--- src/rtl/frame_tick_gen_if.sv ---
// Control and status bundle for frame_tick_gen: frame strobe, per-channel
// start/stop/mode/period in, per-channel tick/busy/frames/tick count out.
interface frame_tick_gen_if #(
    parameter int unsigned NUM_CH = 2,
    parameter int unsigned CNT_W  = 11,
    parameter int unsigned TCK_W  = 8
);
    logic                      enable;
    logic [NUM_CH-1:0]         ch_start;
    logic [NUM_CH-1:0]         ch_stop;
    logic [NUM_CH-1:0]         ch_oneshot;
    logic [NUM_CH*CNT_W-1:0]   period;
    logic [NUM_CH-1:0]         tick_out;
    logic [NUM_CH-1:0]         busy;
    logic [NUM_CH*CNT_W-1:0]   frames;
    logic [NUM_CH*TCK_W-1:0]   tick_count;

    modport master (
        output enable, ch_start, ch_stop, ch_oneshot, period,
        input  tick_out, busy, frames, tick_count
    );

    modport slave (
        input  enable, ch_start, ch_stop, ch_oneshot, period,
        output tick_out, busy, frames, tick_count
    );
endinterface

--- src/rtl/frame_tick_gen.sv ---
// Multi-channel frame-rate divider: each channel ticks once every (P+1) frame
// strobes, periodic or one-shot, with a saturating per-channel tick counter.
module frame_tick_gen #(
    parameter int unsigned NUM_CH = 2,
    parameter int unsigned CNT_W  = 11,
    parameter int unsigned TCK_W  = 8
) (
    input  logic                  clk,
    input  logic                  reset_frame_tick,
    frame_tick_gen_if.slave       bus
);
    typedef enum logic {IDLE = 1'b0, RUN = 1'b1} state_t;

    state_t             state_q  [NUM_CH];
    state_t             state_d  [NUM_CH];
    logic [CNT_W-1:0]   frames_q [NUM_CH];
    logic [CNT_W-1:0]   frames_d [NUM_CH];
    logic [CNT_W-1:0]   period_q [NUM_CH];
    logic [CNT_W-1:0]   period_d [NUM_CH];
    logic               mode_q   [NUM_CH];
    logic               mode_d   [NUM_CH];
    logic [TCK_W-1:0]   tcnt_q   [NUM_CH];
    logic [TCK_W-1:0]   tcnt_d   [NUM_CH];
    logic               tick_q   [NUM_CH];
    logic               tick_d   [NUM_CH];
    logic               term     [NUM_CH];

    always_ff @(posedge clk) begin
        for (int unsigned i = 0; i < NUM_CH; i++) begin
            if (!reset_frame_tick) begin
                state_q[i]  <= IDLE;
                frames_q[i] <= '0;
                period_q[i] <= '0;
                mode_q[i]   <= 1'b0;
                tcnt_q[i]   <= '0;
                tick_q[i]   <= 1'b0;
            end else begin
                state_q[i]  <= state_d[i];
                frames_q[i] <= frames_d[i];
                period_q[i] <= period_d[i];
                mode_q[i]   <= mode_d[i];
                tcnt_q[i]   <= tcnt_d[i];
                tick_q[i]   <= tick_d[i];
            end
        end
    end

    // Terminal strobe: compare before increment, so P = all-ones cannot overflow.
    always_comb begin
        for (int unsigned i = 0; i < NUM_CH; i++) begin
            term[i] = (state_q[i] == RUN) && bus.enable && (frames_q[i] == period_q[i]);
        end
    end

    always_comb begin
        for (int unsigned i = 0; i < NUM_CH; i++) begin
            state_d[i] = state_q[i];
            if (bus.ch_stop[i]) begin
                state_d[i] = IDLE;
            end else if (bus.ch_start[i]) begin
                state_d[i] = RUN;
            end else if (term[i] && mode_q[i]) begin
                state_d[i] = IDLE;
            end
        end
    end

    always_comb begin
        for (int unsigned i = 0; i < NUM_CH; i++) begin
            frames_d[i] = frames_q[i];
            period_d[i] = period_q[i];
            mode_d[i]   = mode_q[i];
            tcnt_d[i]   = tcnt_q[i];
            tick_d[i]   = 1'b0;
            if (bus.ch_stop[i]) begin
                frames_d[i] = '0;
            end else if (bus.ch_start[i]) begin
                period_d[i] = bus.period[i*CNT_W +: CNT_W];
                mode_d[i]   = bus.ch_oneshot[i];
                frames_d[i] = '0;
                tcnt_d[i]   = '0;
            end else if (state_q[i] == IDLE) begin
                frames_d[i] = '0;
            end else if (term[i]) begin
                tick_d[i]   = 1'b1;
                frames_d[i] = '0;
                if (tcnt_q[i] != '1) begin
                    tcnt_d[i] = tcnt_q[i] + TCK_W'(1);
                end
            end else if (bus.enable) begin
                frames_d[i] = frames_q[i] + CNT_W'(1);
            end
        end
    end

    always_comb begin
        bus.tick_out   = '0;
        bus.busy       = '0;
        bus.frames     = '0;
        bus.tick_count = '0;
        for (int unsigned i = 0; i < NUM_CH; i++) begin
            bus.tick_out[i]                 = tick_q[i];
            bus.busy[i]                     = (state_q[i] == RUN);
            bus.frames[i*CNT_W +: CNT_W]     = frames_q[i];
            bus.tick_count[i*TCK_W +: TCK_W] = tcnt_q[i];
        end
    end
endmodule

--- src/flat_wrapper.sv ---
// flat-port wrapper written by rule: the top's interface ports become plain ports
module frame_tick_gen_flat 
#(
    parameter int unsigned NUM_CH = 2,
    parameter int unsigned CNT_W  = 11,
    parameter int unsigned TCK_W  = 8
)
  (clk, reset_frame_tick, bus_enable, bus_ch_start, bus_ch_stop, bus_ch_oneshot, bus_period, bus_tick_out, bus_busy, bus_frames, bus_tick_count);
  frame_tick_gen_if #(.NUM_CH(NUM_CH), .CNT_W(CNT_W), .TCK_W(TCK_W)) bus_i ();
  input  logic clk;
  input  logic reset_frame_tick;
  input wire logic [$bits(bus_i.enable)-1:0] bus_enable;
  input wire logic [$bits(bus_i.ch_start)-1:0] bus_ch_start;
  input wire logic [$bits(bus_i.ch_stop)-1:0] bus_ch_stop;
  input wire logic [$bits(bus_i.ch_oneshot)-1:0] bus_ch_oneshot;
  input wire logic [$bits(bus_i.period)-1:0] bus_period;
  output wire logic [$bits(bus_i.tick_out)-1:0] bus_tick_out;
  output wire logic [$bits(bus_i.busy)-1:0] bus_busy;
  output wire logic [$bits(bus_i.frames)-1:0] bus_frames;
  output wire logic [$bits(bus_i.tick_count)-1:0] bus_tick_count;
  assign bus_i.enable = bus_enable;
  assign bus_i.ch_start = bus_ch_start;
  assign bus_i.ch_stop = bus_ch_stop;
  assign bus_i.ch_oneshot = bus_ch_oneshot;
  assign bus_i.period = bus_period;
  assign bus_tick_out = bus_i.tick_out;
  assign bus_busy = bus_i.busy;
  assign bus_frames = bus_i.frames;
  assign bus_tick_count = bus_i.tick_count;
  frame_tick_gen #(.NUM_CH(NUM_CH), .CNT_W(CNT_W), .TCK_W(TCK_W)) u_core (.clk(clk), .reset_frame_tick(reset_frame_tick), .bus(bus_i));
endmodule
--- config.mk ---
export PLATFORM = ihp-sg13g2
export DESIGN_NAME = frame_tick_gen_flat
export DESIGN_NICKNAME = d
export VERILOG_FILES = /design/src/rtl/frame_tick_gen_if.sv /design/src/rtl/frame_tick_gen.sv /design/src/flat_wrapper.sv
export SDC_FILE = /design/constraint.sdc
export NUM_CORES = 1
export LEC_CHECK = 0
export BUFFER_PORTS_ARGS = -buffer_cell sg13g2_buf_2
export CAP_MARGIN = 20
export CORE_ASPECT_RATIO = 1.2
export CORE_MARGIN = 20
export CORE_UTILIZATION = 50
export DETAILED_ROUTE_END_ITERATION = 7
export PLACE_DENSITY = 0.74
export SETUP_SLACK_MARGIN = 0.05
export SLEW_MARGIN = 40
export SYNTH_ARGS = -nofsm -noshare
export SYNTH_HDL_FRONTEND = slang
export SYNTH_SLANG_ARGS = --single-unit
--- constraint.sdc ---
create_clock -name clk -period 1.54 [get_ports clk]
set_input_delay 0.154 -clock clk [delete_from_list [all_inputs] [get_ports clk]]
set_output_delay 0.154 -clock clk [all_outputs]
set_load 0.01 [all_outputs]
Yosys cells after proc, flatten, opt, wreduce, memory -nomap -nowiden. Memory sizes are Yosys's and may differ from the RTL's. Cells that the tools add are included. W data, S select, Z words.

Equal/unequal tests: 4. Add/sub/neg operators: 4. Reductions and logical operators: 6. Muxes and demuxes: 56. Bitwise logic cells: 12.

Operator list (number): $mux W11 (18); $mux W8 (12); $mux W1 (26); $add A11 B1 Y11 const B (2); $eq A11 B11 Y1 (2); $add A8 B1 Y8 const B (2); $ne A8 B8 Y1 const B (2); $or A1 B1 Y1 (12); $logic_and A1 B1 Y1 (6).

Word-level logic and storage cells: 88. Output and inout port bits: 42. Input bits: 31. Memory bits (writable): 66. Flip-flop bits (word level): 0. Memories kept: 6.

Memories: u_core.frames_q (depth 2, bits a word 11, read ports 2, clocked after Yosys merged registers in 0, wr ports 2, line frame_tick_gen.sv:16) `logic [CNT_W-1:0] frames_q [NUM_CH];`; u_core.period_q (depth 2, bits a word 11, read ports 2, clocked after Yosys merged registers in 0, wr ports 2, line frame_tick_gen.sv:18) `logic [CNT_W-1:0] period_q [NUM_CH];`; u_core.tcnt_q (depth 2, bits a word 8, read ports 2, clocked after Yosys merged registers in 0, wr ports 2, line frame_tick_gen.sv:22) `logic [TCK_W-1:0] tcnt_q [NUM_CH];`; u_core.mode_q (depth 2, bits a word 1, read ports 2, clocked after Yosys merged registers in 0, wr ports 2, line frame_tick_gen.sv:20) `logic mode_q [NUM_CH];`; u_core.state_q (depth 2, bits a word 1, read ports 2, clocked after Yosys merged registers in 0, wr ports 2, line frame_tick_gen.sv:14) `state_t state_q [NUM_CH];`; u_core.tick_q (depth 2, bits a word 1, read ports 2, clocked after Yosys merged registers in 0, wr ports 2, line frame_tick_gen.sv:24) `logic tick_q [NUM_CH];`.

Longest topological paths before layout. Gate-level depths: netlist (run 1).

Depth after elaboration: 7. Gate-level depth with buffers: 7. Mapped depth without buffers: 5.

Worst setup path before layout (run 1). No wires, ideal clock.

Path type: reg2reg. Start: memory u_core.tcnt_q[1][0]. End: memory u_core.tcnt_q[1][1]. Slack: 432 ps. Data required time: 1413 ps. Stages on the path, launching flop included: 7. Period minus slack after synthesis: 1108 ps. Setup time: 127 ps. Arrival time: 981 ps. Cell sequence: dfrbpq_1 and4_2 nand4_1 nand4_1 buf_4 a21oi_1 o21ai_1.

RTL lines (line): start, declared (frame_tick_gen.sv:22).

==> out/results.env, run 1 <==
RSZ0062_AT_GRT='false'
STATUS='finished with violations'
WL_METAL3_UM=5080
POWER.NET_SWITCHING_uW=624
POWER.SHARE.SEQUENTIAL_PCT=61.0
FINAL.PERIOD_UTILIZATION_PCT=91.7
YS_WARN_COUNT=1
SWSHARE_PCT=16.1
TOP_LEVEL_PORTS=73
PEAKVDDDROP_mV=6.21
ROUTE.DETAILED.VIAS_PER_INST=5.41
PART_OF_THE_TOTAL_POWER_DISSIPATED_IN_COMBINATIONAL_LOGIC_PCT=5.1
MAX-SLEW-MARGIN-REL_PCT=88.8
FIN_TNS_SETUP_NS=0
GLOBALROUTEOVERFLOWTOTAL=0
DPL.CELL_COUNT=502
POSTROUTEANTENNANETS=0
TOTAL_POWER_DENSITY_PER_CELL_AREA_nW_PER_UM2=480
SYNTHESIS.AREA_UM2=6360
SYNTH_COMPOUND_GATE_AREA_SHARE_PCT=6.04
DR_TOTAL_VIAS=2947
CORE_AR_UM2=12000
SYNTH-SIMPLE-AREA-SHARE_PCT=25.3
WORST-R2R-SETUP-SLACK_NS=0.13
CHIP_HEIGHT_UM=164
MAXSLEWVIOLCOUNT=0
DRT_PASS1_ITERATIONS=4
DIE_AREA_UM2=23400
BUFFER_PORTS.INSERTED=72
SYN_TO_FINAL_GROWTH_PCT=27.2
POWER_REPORT.INTERNAL_TOTAL_mW=3.26
TIGHTESTPINTRANSITION_NS=0.282
TIMING.CRITICAL_PATH.ARRIVAL_NS=1.63
FAILED_CHECKS='max-fanout violations'
FLOORPLAN.ROWS=31
CTS.SINK_COUNT=66
POWER.LEAKAGE_nW=284
CLKLATENCYLATEPIN_NS=0.33
DETAILED_PLACE_HPWL_UM=9370
REQUIRED_NS=1.75
YS_SEQ_ELEMENTS=66
WORST_SETUP_PATH_STARTPOINT='u_core.frames_q[0][5]'
FINALCRITICALPERIOD_NS=1.41
DRIVE_ABOVE_1_SHARE_PCT=19.4
FIN_WORST_HOLD_SLACK_NS=0.0150
MULTIPLEXER_AREA_FRACTION_AFTER_SYNTHESIS_PCT=3.42
DRC_ERRORS=0
CRITPATHKIND='flop to flop'
CP_MAX_FO=5
CRIT_PATH_START_KIND='flop'
SEQ_AREA_FRAC_SYNTH_PCT=50.8
HOLD_PATH_STARTPOINT='bus_ch_oneshot[0]'
LIBRARY_CELL_WITH_THE_HIGHEST_INSTANCE_COUNT_AFTER_SYNTHESIS='sg13g2_dfrbpq_1'
LAYOUT.CELLS.NON_FILLER=545
MAIN_COMBINATIONAL_CELL_FAMILY_BY_AREA_AFTER_SYNTHESIS='simple AND/OR/NAND/NOR gates'
POST-SYNTH-TOP-AREA-CELL='sg13g2_dfrbpq_1'
ANTENNA-DIODE-COUNT=0
END_KIND='flop'
ANTENNA_FOUND_INITIAL=0
CTS.ROOT.BUFFER_CELL='sg13g2_buf_4'
SYNTH_LARGEST_TYPE_AREA_FRACTION_PCT=50.8
ROUTED_WIRELENGTH_UM=12100
DR.FIRST_ITER.DRC_COUNT=159
MAX_CAPACITANCE_VIOLATION_COUNT=0
SYNTH_CELL_TYPES=32
PLACE.GP.CONGESTION=0.525
CTS_TREE='done'
SETUP_VIOLATIONS=0
START_UTIL_PCT=52.9
FMAX_MHz=708
DIE-WIDTH_UM=143
LIST_OF_MOST_FREQUENT_POST_SYNTHESIS_CELLS='sg13g2_dfrbpq_1 (66), sg13g2_xor2_1 (36), sg13g2_nand2_1 (31), sg13g2_nand3_1 (31), sg13g2_nor2_1 (30)'
REPORT.FINAL.HOLD_VIOL_COUNT=0
SYNTHESIS.INSTANCES=363
GRT_PASS1_VIAS=2925
METAL4ROUTEDLENGTH_UM=267
NUMCTSBUFFERS=17
GRT_START_MAX_NET_PINS=17
ROUTE.LAYER.METAL2.WL_UM=6760
FINISH.NET_COUNT=564
TAPS=0
SYNTH_AREA_LEADERS='sg13g2_dfrbpq_1 (51%), sg13g2_xor2_1 (8.2%), sg13g2_nand3_1 (4.4%)'
CLKSLEWWORSTSETUPHOLDPATHS_NS=0.03
POSTSYNTHAREAPERCELL_UM2=17.5
CLOCK_TREE.HTREE_LEVEL_COUNT=4
SYNTH-XOR-AREA-SHARE_PCT=10.0
GRT_FIRST_PASS_WIRELENGTH_UM=19200
CLOCK_SKEW_NS=0.00341
DETAIL_ROUTE.WL_PER_CELL_UM=22.2
WORST_REG2REG_PATH_STARTPOINT='u_core.frames_q[0][5]'
POSTLAYOUTCOREUTIL_PCT=67.3
SYNTH_FF_TYPE='sg13g2_dfrbpq_1'
GRT_USAGE_PCT=7.46
POWER.CLOCK.FRACTION_PCT=33.9
HOLD_PATH_CLASS='input pin to flop'
CTS-ROOT-TO-SINK-BUFFERS=2
FANOUT_VIOLATIONS=1
-- path summary, 6_finish.rpt --
check,endpoint,depth (start not counted)
worst max-delay path,u_core.state_q[0],6
worst min-delay path,u_core.mode_q[0],3
worst max register to register,u_core.state_q[0],6
worst min register to register,u_core.mode_q[0],2
-- layout make-up --
type,instances,area [um2]
Fill cell,619,3940
Clock buffer,17,392
Tie cell,66,479
Timing Repair Buffer,104,985
Inverter,12,68.9
Multi-Input combinational cell,266,2860
Sequential cell,66,3240
Clock inverter,14,76.2
-- critical path: stages, from the launching register on --
cell	delay, ns
sg13g2_dfrbpq_1	0.22
sg13g2_xor2_1	0.12
sg13g2_nor4_2	0.25
sg13g2_nand4_1	0.17
sg13g2_a21oi_1	0.10
sg13g2_nor3_1	0.04
sg13g2_dlygate4sd3_1	0.38
-- per-layer routing --
metal	track usage (%)	share of wire (%)	vias to the layer above
Metal1	-	-	1582
Metal2	20.2	56	1305
Metal3	10.7	42	60
Metal4	0	2.2	0
Metal5	0	0	-
-- per-stage QoR --
step / power (mW) / setup WS, ns / cell area [um2]
after global routing: 4.01 / 0.0418 / 8100
after CTS: 3.90 / 0.0837 / 8000
after floorplan: 2.51 / 0.432 / 6840
after detailed placement: 2.57 / 0.0909 / 7430
final: 3.89 / 0.127 / 8100
after global placement: 2.56 / 0.163 / 7430
-- placed cells by master, fill, tap and decap left out --
master,synthesis,final
sg13g2_buf_1,10,19
sg13g2_nand3b_1,7,7
sg13g2_and4_2,1,1
sg13g2_nor2b_2,1,1
sg13g2_buf_4,3,3
sg13g2_a22oi_1,1,1
sg13g2_and4_1,9,9
sg13g2_buf_2,2,74
sg13g2_or2_1,1,1
sg13g2_a21oi_2,2,2
sg13g2_mux2_1,12,12
sg13g2_nor2_1,30,30
sg13g2_dfrbpq_1,66,65
sg13g2_tiehi,1,66
sg13g2_dfrbpq_2,0,1
sg13g2_nand4_1,12,12
sg13g2_inv_2,2,2
sg13g2_buf_8,3,16
sg13g2_nor3_1,2,2
sg13g2_o21ai_1,15,15
sg13g2_and2_1,17,17
sg13g2_and3_1,3,3
sg13g2_nor2b_1,2,2
sg13g2_a21oi_1,23,23
sg13g2_inv_1,10,24
sg13g2_nand3_1,31,31
sg13g2_nand2_1,31,31
sg13g2_dlygate4sd3_1,0,9
sg13g2_nor4_2,5,6
sg13g2_nand2b_1,15,15
sg13g2_or3_1,1,1
sg13g2_xnor2_1,8,8
sg13g2_xor2_1,36,36
-- sequential cells by signal (all words and copies together), names as in the netlist --
| name | cells |
|---|---|
| u_core.tcnt_q | 16 |
| u_core.mode_q | 2 |
| u_core.frames_q | 22 |
| u_core.tick_q | 2 |
| u_core.period_q | 22 |
| u_core.state_q | 2 |
-- power by group through the flow --
stage | clock network (mW) | logic [mW] | registers, mW
2_1_floorplan | 0 | 0.123 | 2.39
3_3_place_gp | 0 | 0.172 | 2.39
3_5_place_dp | 0 | 0.175 | 2.39
4_1_cts | 1.34 | 0.185 | 2.37
5_1_grt | 1.43 | 0.217 | 2.37
6_report | 1.32 | 0.197 | 2.37
-- logic make-up (layout without fill, tap and decap cells) --
family	Yosys count	count (layout)
AO/OA/AOI/OAI	41	41
buffers and inverters	30	147
XOR/XNOR	44	44
multiplexers	12	12
AND/OR/NAND/NOR	169	169
flip-flops	66	66
other	1	66
-- repair_timing --
item / 4_1_cts / 5_1_grt
hold buffers: 6 / 3
endpoints found under the setup margin: 0 / 21
setup buffers: 0 / 3
endpoints found under the hold margin: 5 / 3
resized for setup: 0 / 2
Power figures use the tool's default switching activity.
==> run 2: changes to the inputs <==
==> constraint.sdc (replaced) <==
create_clock -name clk -period 1.6 [get_ports clk]
set_input_delay 0.16 -clock clk [delete_from_list [all_inputs] [get_ports clk]]
set_output_delay 0.16 -clock clk [all_outputs]
set_load 0.01 [all_outputs]
==> out/results.env, run 2 (synthesis gave the netlist of run 1 again) <==
STATUS='finished with violations'
FAILED_CHECKS='max-fanout violations'
END_KIND='flop'
CTS_TREE='done'
DIE_AREA_UM2=23400  # unchanged
HOLD_PATH_CLASS='input pin to flop'
SERIES_OF_CELL_INSTANCES_ALONG_THE_CRITICAL_PATH='xor2_1 -> nor4_2 -> nand3_1 -> nand3_1 -> buf_1 -> nor2_1'
DR_TOTAL_VIAS=2874  # -2.5%
CLOCK_SKEW_NS=0.00404  # +0.000628 ns
POSTROUTEANTENNANETS=0  # unchanged
FINISH.NET_COUNT=559  # -0.89%
CRITPATHKIND='flop to flop'
MAXSLEWVIOLCOUNT=0  # unchanged
REQUIRED_NS=1.81  # +0.06 ns
WORSTREGTOREGCELLS=6  # unchanged
FANOUT_VIOLATIONS=1  # unchanged
ANTENNA_FOUND_INITIAL=0  # unchanged
CLKLATENCYLATEPIN_NS=0.33  # about the same
CORE_AR_UM2=12000  # unchanged
GRT_PASS1_VIAS=2934  # +0.31%
ROUTED_WIRELENGTH_UM=11900  # -1.4%
PLACE.GP.CONGESTION=0.526  # +0.19%
REGISTER_AREA_UM2=3230  # about the same
WHS_PATH_DEPTH=3  # unchanged
DIE-WIDTH_UM=143  # unchanged
TAPS=0  # unchanged
START_UTIL_PCT=52.9  # unchanged
KIND_OF_CELL_ADDING_THE_MOST_DELAY_TO_THE_CRITICAL_PATH='simple AND/OR/NAND/NOR gates'
DRIVE_ABOVE_1_SHARE_PCT=18.9  # -0.56 points
FINAL.PERIOD_UTILIZATION_PCT=82.8  # -8.9 points
CRIT_BUF_INV=1  # unchanged
CTS.ROOT.BUFFER_CELL='sg13g2_buf_4'
FILL_CELLS=601  # -2.9%
FIN_TNS_SETUP_NS=0  # unchanged
CLKSLEWWORSTSETUPHOLDPATHS_NS=0.03  # about the same
CRITICAL_PATH.SLOWEST_CELL='sg13g2_nor4_2'
GRT_USAGE_PCT=7.33  # -0.13 points
BUFFER_PORTS.INSERTED=72  # unchanged
LAYOUT.CELLS.MOST_COMMON_LIST='sg13g2_buf_2 (72), sg13g2_dfrbpq_1 (66), sg13g2_tiehi (66)'
CRITPATHMOSTFREQUENTCELL='sg13g2_nand3_1'
CRIT_PATH_MAX_INCR_DELAY_NS=0.24  # -0.14 ns
POSTLAYOUTCOREUTIL_PCT=66.8  # -0.48 points
ANTENNA-DIODE-COUNT=0  # unchanged
SETUP_VIOLATIONS=0  # unchanged
TOTAL_POWER_DENSITY_PER_CELL_AREA_nW_PER_UM2=464  # -3.2%
CLOCK_TREE.HTREE_LEVEL_COUNT=4  # unchanged
DETAILEDPLACE.WORSTSLACK_NS=0.0558  # -0.0351 ns
CHIP_HEIGHT_UM=164  # unchanged
CP_MAX_FO=8  # +3
CTS-ROOT-TO-SINK-BUFFERS=2  # unchanged
DPL.CELL_COUNT=500  # -0.40%
RSZ0062_AT_GRT='false'
MAX-SLEW-MARGIN-REL_PCT=88.2  # -0.52 points
FLOORPLAN.ROWS=31  # unchanged
DETAIL_ROUTE.WL_PER_CELL_UM=22.1  # -0.52%
TIMING.CRITICAL_PATH.ARRIVAL_NS=1.54  # -0.09 ns
TOP_LEVEL_PORTS=73  # unchanged
FINAL_COMMON_CELL='sg13g2_buf_2'
DR.FIRST_ITER.DRC_COUNT=146  # -8.2%
TIGHTESTPINTRANSITION_NS=0.295  # +0.0131 ns
MULTI_INPUT_COMB_AREA_UM2=2860  # unchanged
DRC_ERRORS=0  # unchanged
PATH_LENGTH_IN_CELLS_OF_THE_CRITICAL_PATH=6  # unchanged
REPORT.FINAL.HOLD_VIOL_COUNT=0  # unchanged
FMAX_MHz=755  # +6.7%
LAYOUT.CELLS.NON_FILLER=540  # -0.92%
MAX_CAPACITANCE_VIOLATION_COUNT=0  # unchanged
NUMCTSBUFFERS=17  # unchanged
DRT_PASS1_ITERATIONS=4  # unchanged
GLOBALROUTEOVERFLOWTOTAL=0  # unchanged
POWER.LEAKAGE_nW=291  # +2.6%
PEAKVDDDROP_mV=4.89  # -21%
ROUTE.DETAILED.VIAS_PER_INST=5.32  # -1.6%
GRT_FIRST_PASS_WIRELENGTH_UM=18900  # -1.8%
CRIT_PATH_START_KIND='flop'
DETAILED_PLACE_HPWL_UM=9010  # -3.8%
GRT_START_MAX_NET_PINS=17  # unchanged
DESIGN_POWER_TOTAL_mW=3.73  # -3.9%
CTS.SINK_COUNT=66  # unchanged
SYN_TO_FINAL_GROWTH_PCT=26.3
FINALCRITICALPERIOD_NS=1.32  # -0.0881 ns
LARGEST_REGISTERS='u_core.frames_q: 22 flops, u_core.period_q: 22 flops, u_core.tcnt_q: 16 flops'
TIMING.FINAL.WS_SETUP_NS=0.275  # +0.148 ns
[run 2: cell count changes in the layout (fill, tap and decap cells not counted), sizes merged]
cell         previous run  this run
dlygate4sd3             9         8
buf                   112       108
[run 2: worst reg2reg max path, delay by kind of cell, from the launching register on]
kind	cells	stage delay (ns)
buf+inv	1	0.19
simple gates	4	0.67
xor+xnor	1	0.13
flops	1	0.22
[run 2: final timing paths]
path / from / end / slack [ns]
setup / recovery: u_core.frames_q[1][5] / u_core.frames_q[1][6] / 0.28
hold / removal: bus_period[0] / u_core.period_q[0][0] / 0.01
setup reg to reg: u_core.frames_q[1][5] / u_core.frames_q[1][6] / 0.28
hold reg to reg: u_core.mode_q[0] / u_core.mode_q[0] / 0.32
[run 2: what timing repair did]
| action | 4_1_cts | 5_1_grt |
|---|---|---|
| hold endpoints to repair | 4 | 4 |
| endpoints found under the setup margin | 2 | 8 |
| gates cloned | 0 | 0 |
| setup buffers | 1 | 0 |
| gates resized for setup | 0 | 1 |
| hold buffers | 4 | 4 |
| pin swaps | 1 | 0 |
[run 2: routing by layer]
layer	wire length [um]	GRT usage, %	part of all wire (%)	up-vias
Metal1	-	-	-	1569
Metal4	124	0	1.0	0
Metal3	5010	10.7	42	36
Metal2	6810	19.7	57	1269
Metal5	0	0	0	-
[run 2: cell type report]
class                      count  area share (%)
tie                           66            5.96
clock inverter                14           0.948
inverter                      12           0.858
timing repair buffer          99            11.6
sequential                    66            40.2
clock buffer                  17            4.87
multi-input combinational    266            35.6
[run 2: report_power, final]
part	internal [mW]	switching, mW	total, mW
Sequential	2.27	0.0129	2.28
Clock	0.779	0.490	1.27
Combinational	0.0879	0.0968	0.185
Total	3.13	0.599	3.73
[run 2: stage by stage]
stage               hold WS, ns  area [um2]
floorplan                 0.219        6840
global placement          0.299        7420
detailed placement        0.309        7420
CTS                     0.00121        7960
global route            0.00226        8040
finish                   0.0142        8040
==> run 3: changes to the inputs <==
--- a/config.mk
+++ b/config.mk
@@ -5,6 +5,7 @@
 export SDC_FILE = /design/constraint.sdc
 export NUM_CORES = 1
 export LEC_CHECK = 0
+export ABC_AREA = 1
 export BUFFER_PORTS_ARGS = -buffer_cell sg13g2_buf_2
 export CAP_MARGIN = 20
 export CORE_ASPECT_RATIO = 1.2
==> constraint.sdc (replaced) <==
create_clock -name clk -period 1.4 [get_ports clk]
set_input_delay 0.14 -clock clk [delete_from_list [all_inputs] [get_ports clk]]
set_output_delay 0.14 -clock clk [all_outputs]
set_load 0.01 [all_outputs]
==> out/results.env, run 3 <==
POWER.LEAKAGE_nW=273  # -6.1%
DIE_AREA_UM2=23300  # -0.57%
PLACE.GP.CONGESTION=0.506  # -3.7%
TIGHTESTPINTRANSITION_NS=0.190  # -0.105 ns
LAYOUT.CELLS.MOST_COMMON_LIST='sg13g2_buf_2 (77), sg13g2_nor2_1 (74), sg13g2_inv_1 (68)'
REPORT.FINAL.HOLD_VIOL_COUNT=0  # unchanged
DPL-INSTANCE-AREA_UM2=7480  # +0.81%
SETUP_VIOLATIONS=0  # unchanged
END_KIND='flop'
TOTAL_POWER_DENSITY_PER_CELL_AREA_nW_PER_UM2=522  # +12%
FILL_CELLS=609  # +1.3%
SYNTH_AREA_LEADERS='sg13g2_dfrbpq_1 (51%), sg13g2_nor2_1 (8.7%), sg13g2_a21oi_1 (6.5%)'
FAILED_CHECKS='max-fanout violations'
POWER.NET_SWITCHING_uW=718  # +20%
DRIVE_ABOVE_1_SHARE_PCT=20.5  # +1.6 points
POSTROUTEANTENNANETS=0  # unchanged
SYN_TO_FINAL_GROWTH_PCT=31.0
DR_TOTAL_VIAS=3266  # +14%
LARGEST_REGISTERS='u_core.frames_q: 22 flops, u_core.period_q: 22 flops, u_core.tcnt_q: 16 flops'
FINAL.PERIOD_UTILIZATION_PCT=93.9  # +11 points
LIBRARY_CELL_WITH_THE_HIGHEST_INSTANCE_COUNT_AFTER_SYNTHESIS='sg13g2_nor2_1'
PEAKVDDDROP_mV=4.80  # -1.8%
ROUTE.DETAILED.VIAS_PER_INST=5.11  # -4.0%
POSTSYNTHAREAPERCELL_UM2=14.3  # -18%
GRT_PASS1_VIAS=3145  # +7.2%
REGISTER_AREA_UM2=3240  # +0.28%
POWER.SHARE.SEQUENTIAL_PCT=60.9  # -0.2 points
SYNTH_FF_TYPE='sg13g2_dfrbpq_1'
SYNTHESIS.AREA_UM2=6320  # -0.77%
CLOCK_SKEW_NS=0.00434  # +0.000302 ns
YS_WARN_COUNT=1  # unchanged
MULTI_INPUT_COMB_AREA_UM2=2600  # -9.0%
FLOORPLAN.ROWS=31  # unchanged
WORST-R2R-SETUP-SLACK_NS=0.09  # -0.19 ns
ROUTED_WIRELENGTH_UM=12700  # +6.3%
REQUIRED_NS=1.61  # -0.20 ns
SWSHARE_PCT=16.6  # +0.59 points
DETAILED_PLACE_HPWL_UM=9780  # +8.5%
FMAX_MHz=761  # +0.77%
FIN_WORST_HOLD_SLACK_NS=0.0227  # +0.00846 ns
SYNTH_LARGEST_TYPE_AREA_FRACTION_PCT=51.2  # +0.39 points
TOP_LEVEL_PORTS=73  # unchanged
DR.FIRST_ITER.DRC_COUNT=158  # +8.2%
YS_SEQ_ELEMENTS=66  # unchanged
FINALCRITICALPERIOD_NS=1.31  # -0.0101 ns
HOLD_PATH_CLASS='input pin to flop'
POWER.CLOCK.FRACTION_PCT=33.6  # -0.4 points
FIN_TNS_SETUP_NS=0  # unchanged
GLOBALROUTEOVERFLOWTOTAL=0  # unchanged
DIE-WIDTH_UM=143  # -0.28%
FINISH.INSTANCE_AREA_UM2=8280  # +2.9%
TIMING.CRITICAL_PATH.ARRIVAL_NS=1.53  # about the same
BUFFER_PORTS.INSERTED=72  # unchanged
CP_MAX_FO=6  # -2
ANTENNA_FOUND_INITIAL=0  # unchanged
NUMCTSBUFFERS=17  # unchanged
SYNTH_CELL_TYPES=26  # -19%
DETAIL_ROUTE.WL_PER_CELL_UM=19.9  # -10%
CTS-ROOT-TO-SINK-BUFFERS=2  # unchanged
CHIP_HEIGHT_UM=163  # -0.29%
CTS.ROOT.BUFFER_CELL='sg13g2_buf_4'
PART_OF_THE_TOTAL_POWER_DISSIPATED_IN_COMBINATIONAL_LOGIC_PCT=5.5  # +0.6 points
LIST_OF_MOST_FREQUENT_POST_SYNTHESIS_CELLS='sg13g2_nor2_1 (76), sg13g2_dfrbpq_1 (66), sg13g2_inv_1 (58), sg13g2_nand2_1 (50), sg13g2_a21oi_1 (45)'
CLOCK_TREE.HTREE_LEVEL_COUNT=4  # unchanged
ANTENNA-DIODE-COUNT=0  # unchanged
TAPS=0  # unchanged
CRIT_PATH_START_KIND='flop'
DRC_ERRORS=0  # unchanged
MAX-SLEW-MARGIN-REL_PCT=92.4  # +4.2 points
DRT_PASS1_ITERATIONS=4  # unchanged
CTS.SINK_COUNT=66  # unchanged
FINISH.NET_COUNT=658  # +18%
CLKLATENCYLATEPIN_NS=0.33  # about the same
CLKSLEWWORSTSETUPHOLDPATHS_NS=0.03  # about the same
CTS_TREE='done'
MAX_CAPACITANCE_VIOLATION_COUNT=0  # unchanged
POWER_REPORT.INTERNAL_TOTAL_mW=3.60  # +15%
START_UTIL_PCT=52.7  # -0.16 points
RSZ0062_AT_GRT='true'
FINAL_COMMON_CELL='sg13g2_buf_2'
CORE_AR_UM2=12000  # -0.47%
STATUS='finished with violations'
SEQ_AREA_FRAC_SYNTH_PCT=51.2  # +0.39 points
POST-SYNTH-TOP-AREA-CELL='sg13g2_dfrbpq_1'
GRT_FIRST_PASS_WIRELENGTH_UM=19700  # +4.2%
GRT_USAGE_PCT=7.57  # +0.24 points
GRT_START_MAX_NET_PINS=17  # unchanged
MAXSLEWVIOLCOUNT=0  # unchanged
SYNTHESIS.INSTANCES=441  # +21%
CRITPATHKIND='flop to flop'
FANOUT_VIOLATIONS=1  # unchanged
## run 3: cell count changes after synthesis, moves of 10 or more
| cell | delta |
|---|---|
| sg13g2_nand3_1 | -11 |
| sg13g2_and2_1 | -12 |
| sg13g2_nand4_1 | -10 |
| sg13g2_o21ai_1 | +17 |
| sg13g2_xor2_1 | -36 |
| sg13g2_nor2_1 | +46 |
| sg13g2_mux2_1 | -12 |
| sg13g2_inv_1 | +48 |
| sg13g2_nand2_1 | +19 |
| sg13g2_nand2b_1 | -12 |
| sg13g2_nor3_1 | +23 |
| sg13g2_a21oi_1 | +22 |
## run 3: per-stage QoR
step                cells  power, mW  utilization [%]  setup slack, ns
detailed placement    585       2.86             62.4           0.0815
finish                639       4.32             69.1           0.0853
global placement      585       2.85             62.4            0.118
CTS                   629       4.34             68.1           0.0747
floorplan             506       2.78                -            0.293
global route          639       4.46             69.1           0.0260
## run 3: power groups by stage
stage                     sequential, mW  combinational [mW]  clock (mW)
after floorplan                     2.65               0.131           0
after global placement              2.65               0.196           0
after detailed placement            2.66               0.202           0
after CTS                           2.63               0.225        1.48
after global routing                2.63               0.266        1.56
final                               2.63               0.237        1.45
## run 3: cells by family after synthesis
kind of cell,count (synthesis),share of synthesized area (%)
xor gates and xnor gates,10,2.30
DFF,66,51.2
buffers and inverters,79,7.70
other,1,0.115
and+or+nand+nor,206,27.2
AOI/OAI and AO/OA,79,11.5
## run 3: worst paths after layout
| path | from | end | cells past startpoint |
|---|---|---|---|
| worst min-delay path | bus_period[7] | u_core.period_q[0][7] | 3 |
| worst min register to register | u_core.period_q[1][0] | u_core.period_q[1][0] | 2 |
| worst max-delay path | u_core.frames_q[0][1] | u_core.frames_q[0][10] | 9 |
| worst max register to register | u_core.frames_q[0][1] | u_core.frames_q[0][10] | 9 |
## run 3: cell type report
type                       instances  area share, %
sequential                        66           39.2
multi-input combinational        295           31.5
clock inverter                    14          0.921
clock buffer                      17           4.74
timing repair buffer             117           13.5
inverter                          64           4.43
tie                               66           5.79
## run 3: metal layers
layer   global-route usage (%)  wire length (um)  share of wire (%)  up-vias
Metal1                       -                 -                  -     1779
Metal2                    20.4              7240                 57     1403
Metal3                    11.0              5120                 40       84
Metal4                       0               333                2.6        0
Metal5                       0                 0                  0        -
## run 3: what timing repair did
action,4_1_cts,5_1_grt
hold buffers,13,1
gates resized for setup,0,15
hold endpoints to repair,13,1
endpoints found under the setup margin,0,20
setup buffers,0,9
## run 3: worst max-delay path, stage by stage (launching register included)
cell             delay, ns
sg13g2_dfrbpq_1       0.24
sg13g2_nand3_1        0.13
sg13g2_nor3_1         0.17
sg13g2_nand3_1        0.19
sg13g2_nor2_2         0.12
sg13g2_inv_1          0.05
sg13g2_nor2_2         0.09
sg13g2_nand2_1        0.09
sg13g2_nor2b_1        0.07
sg13g2_nor3_1         0.05
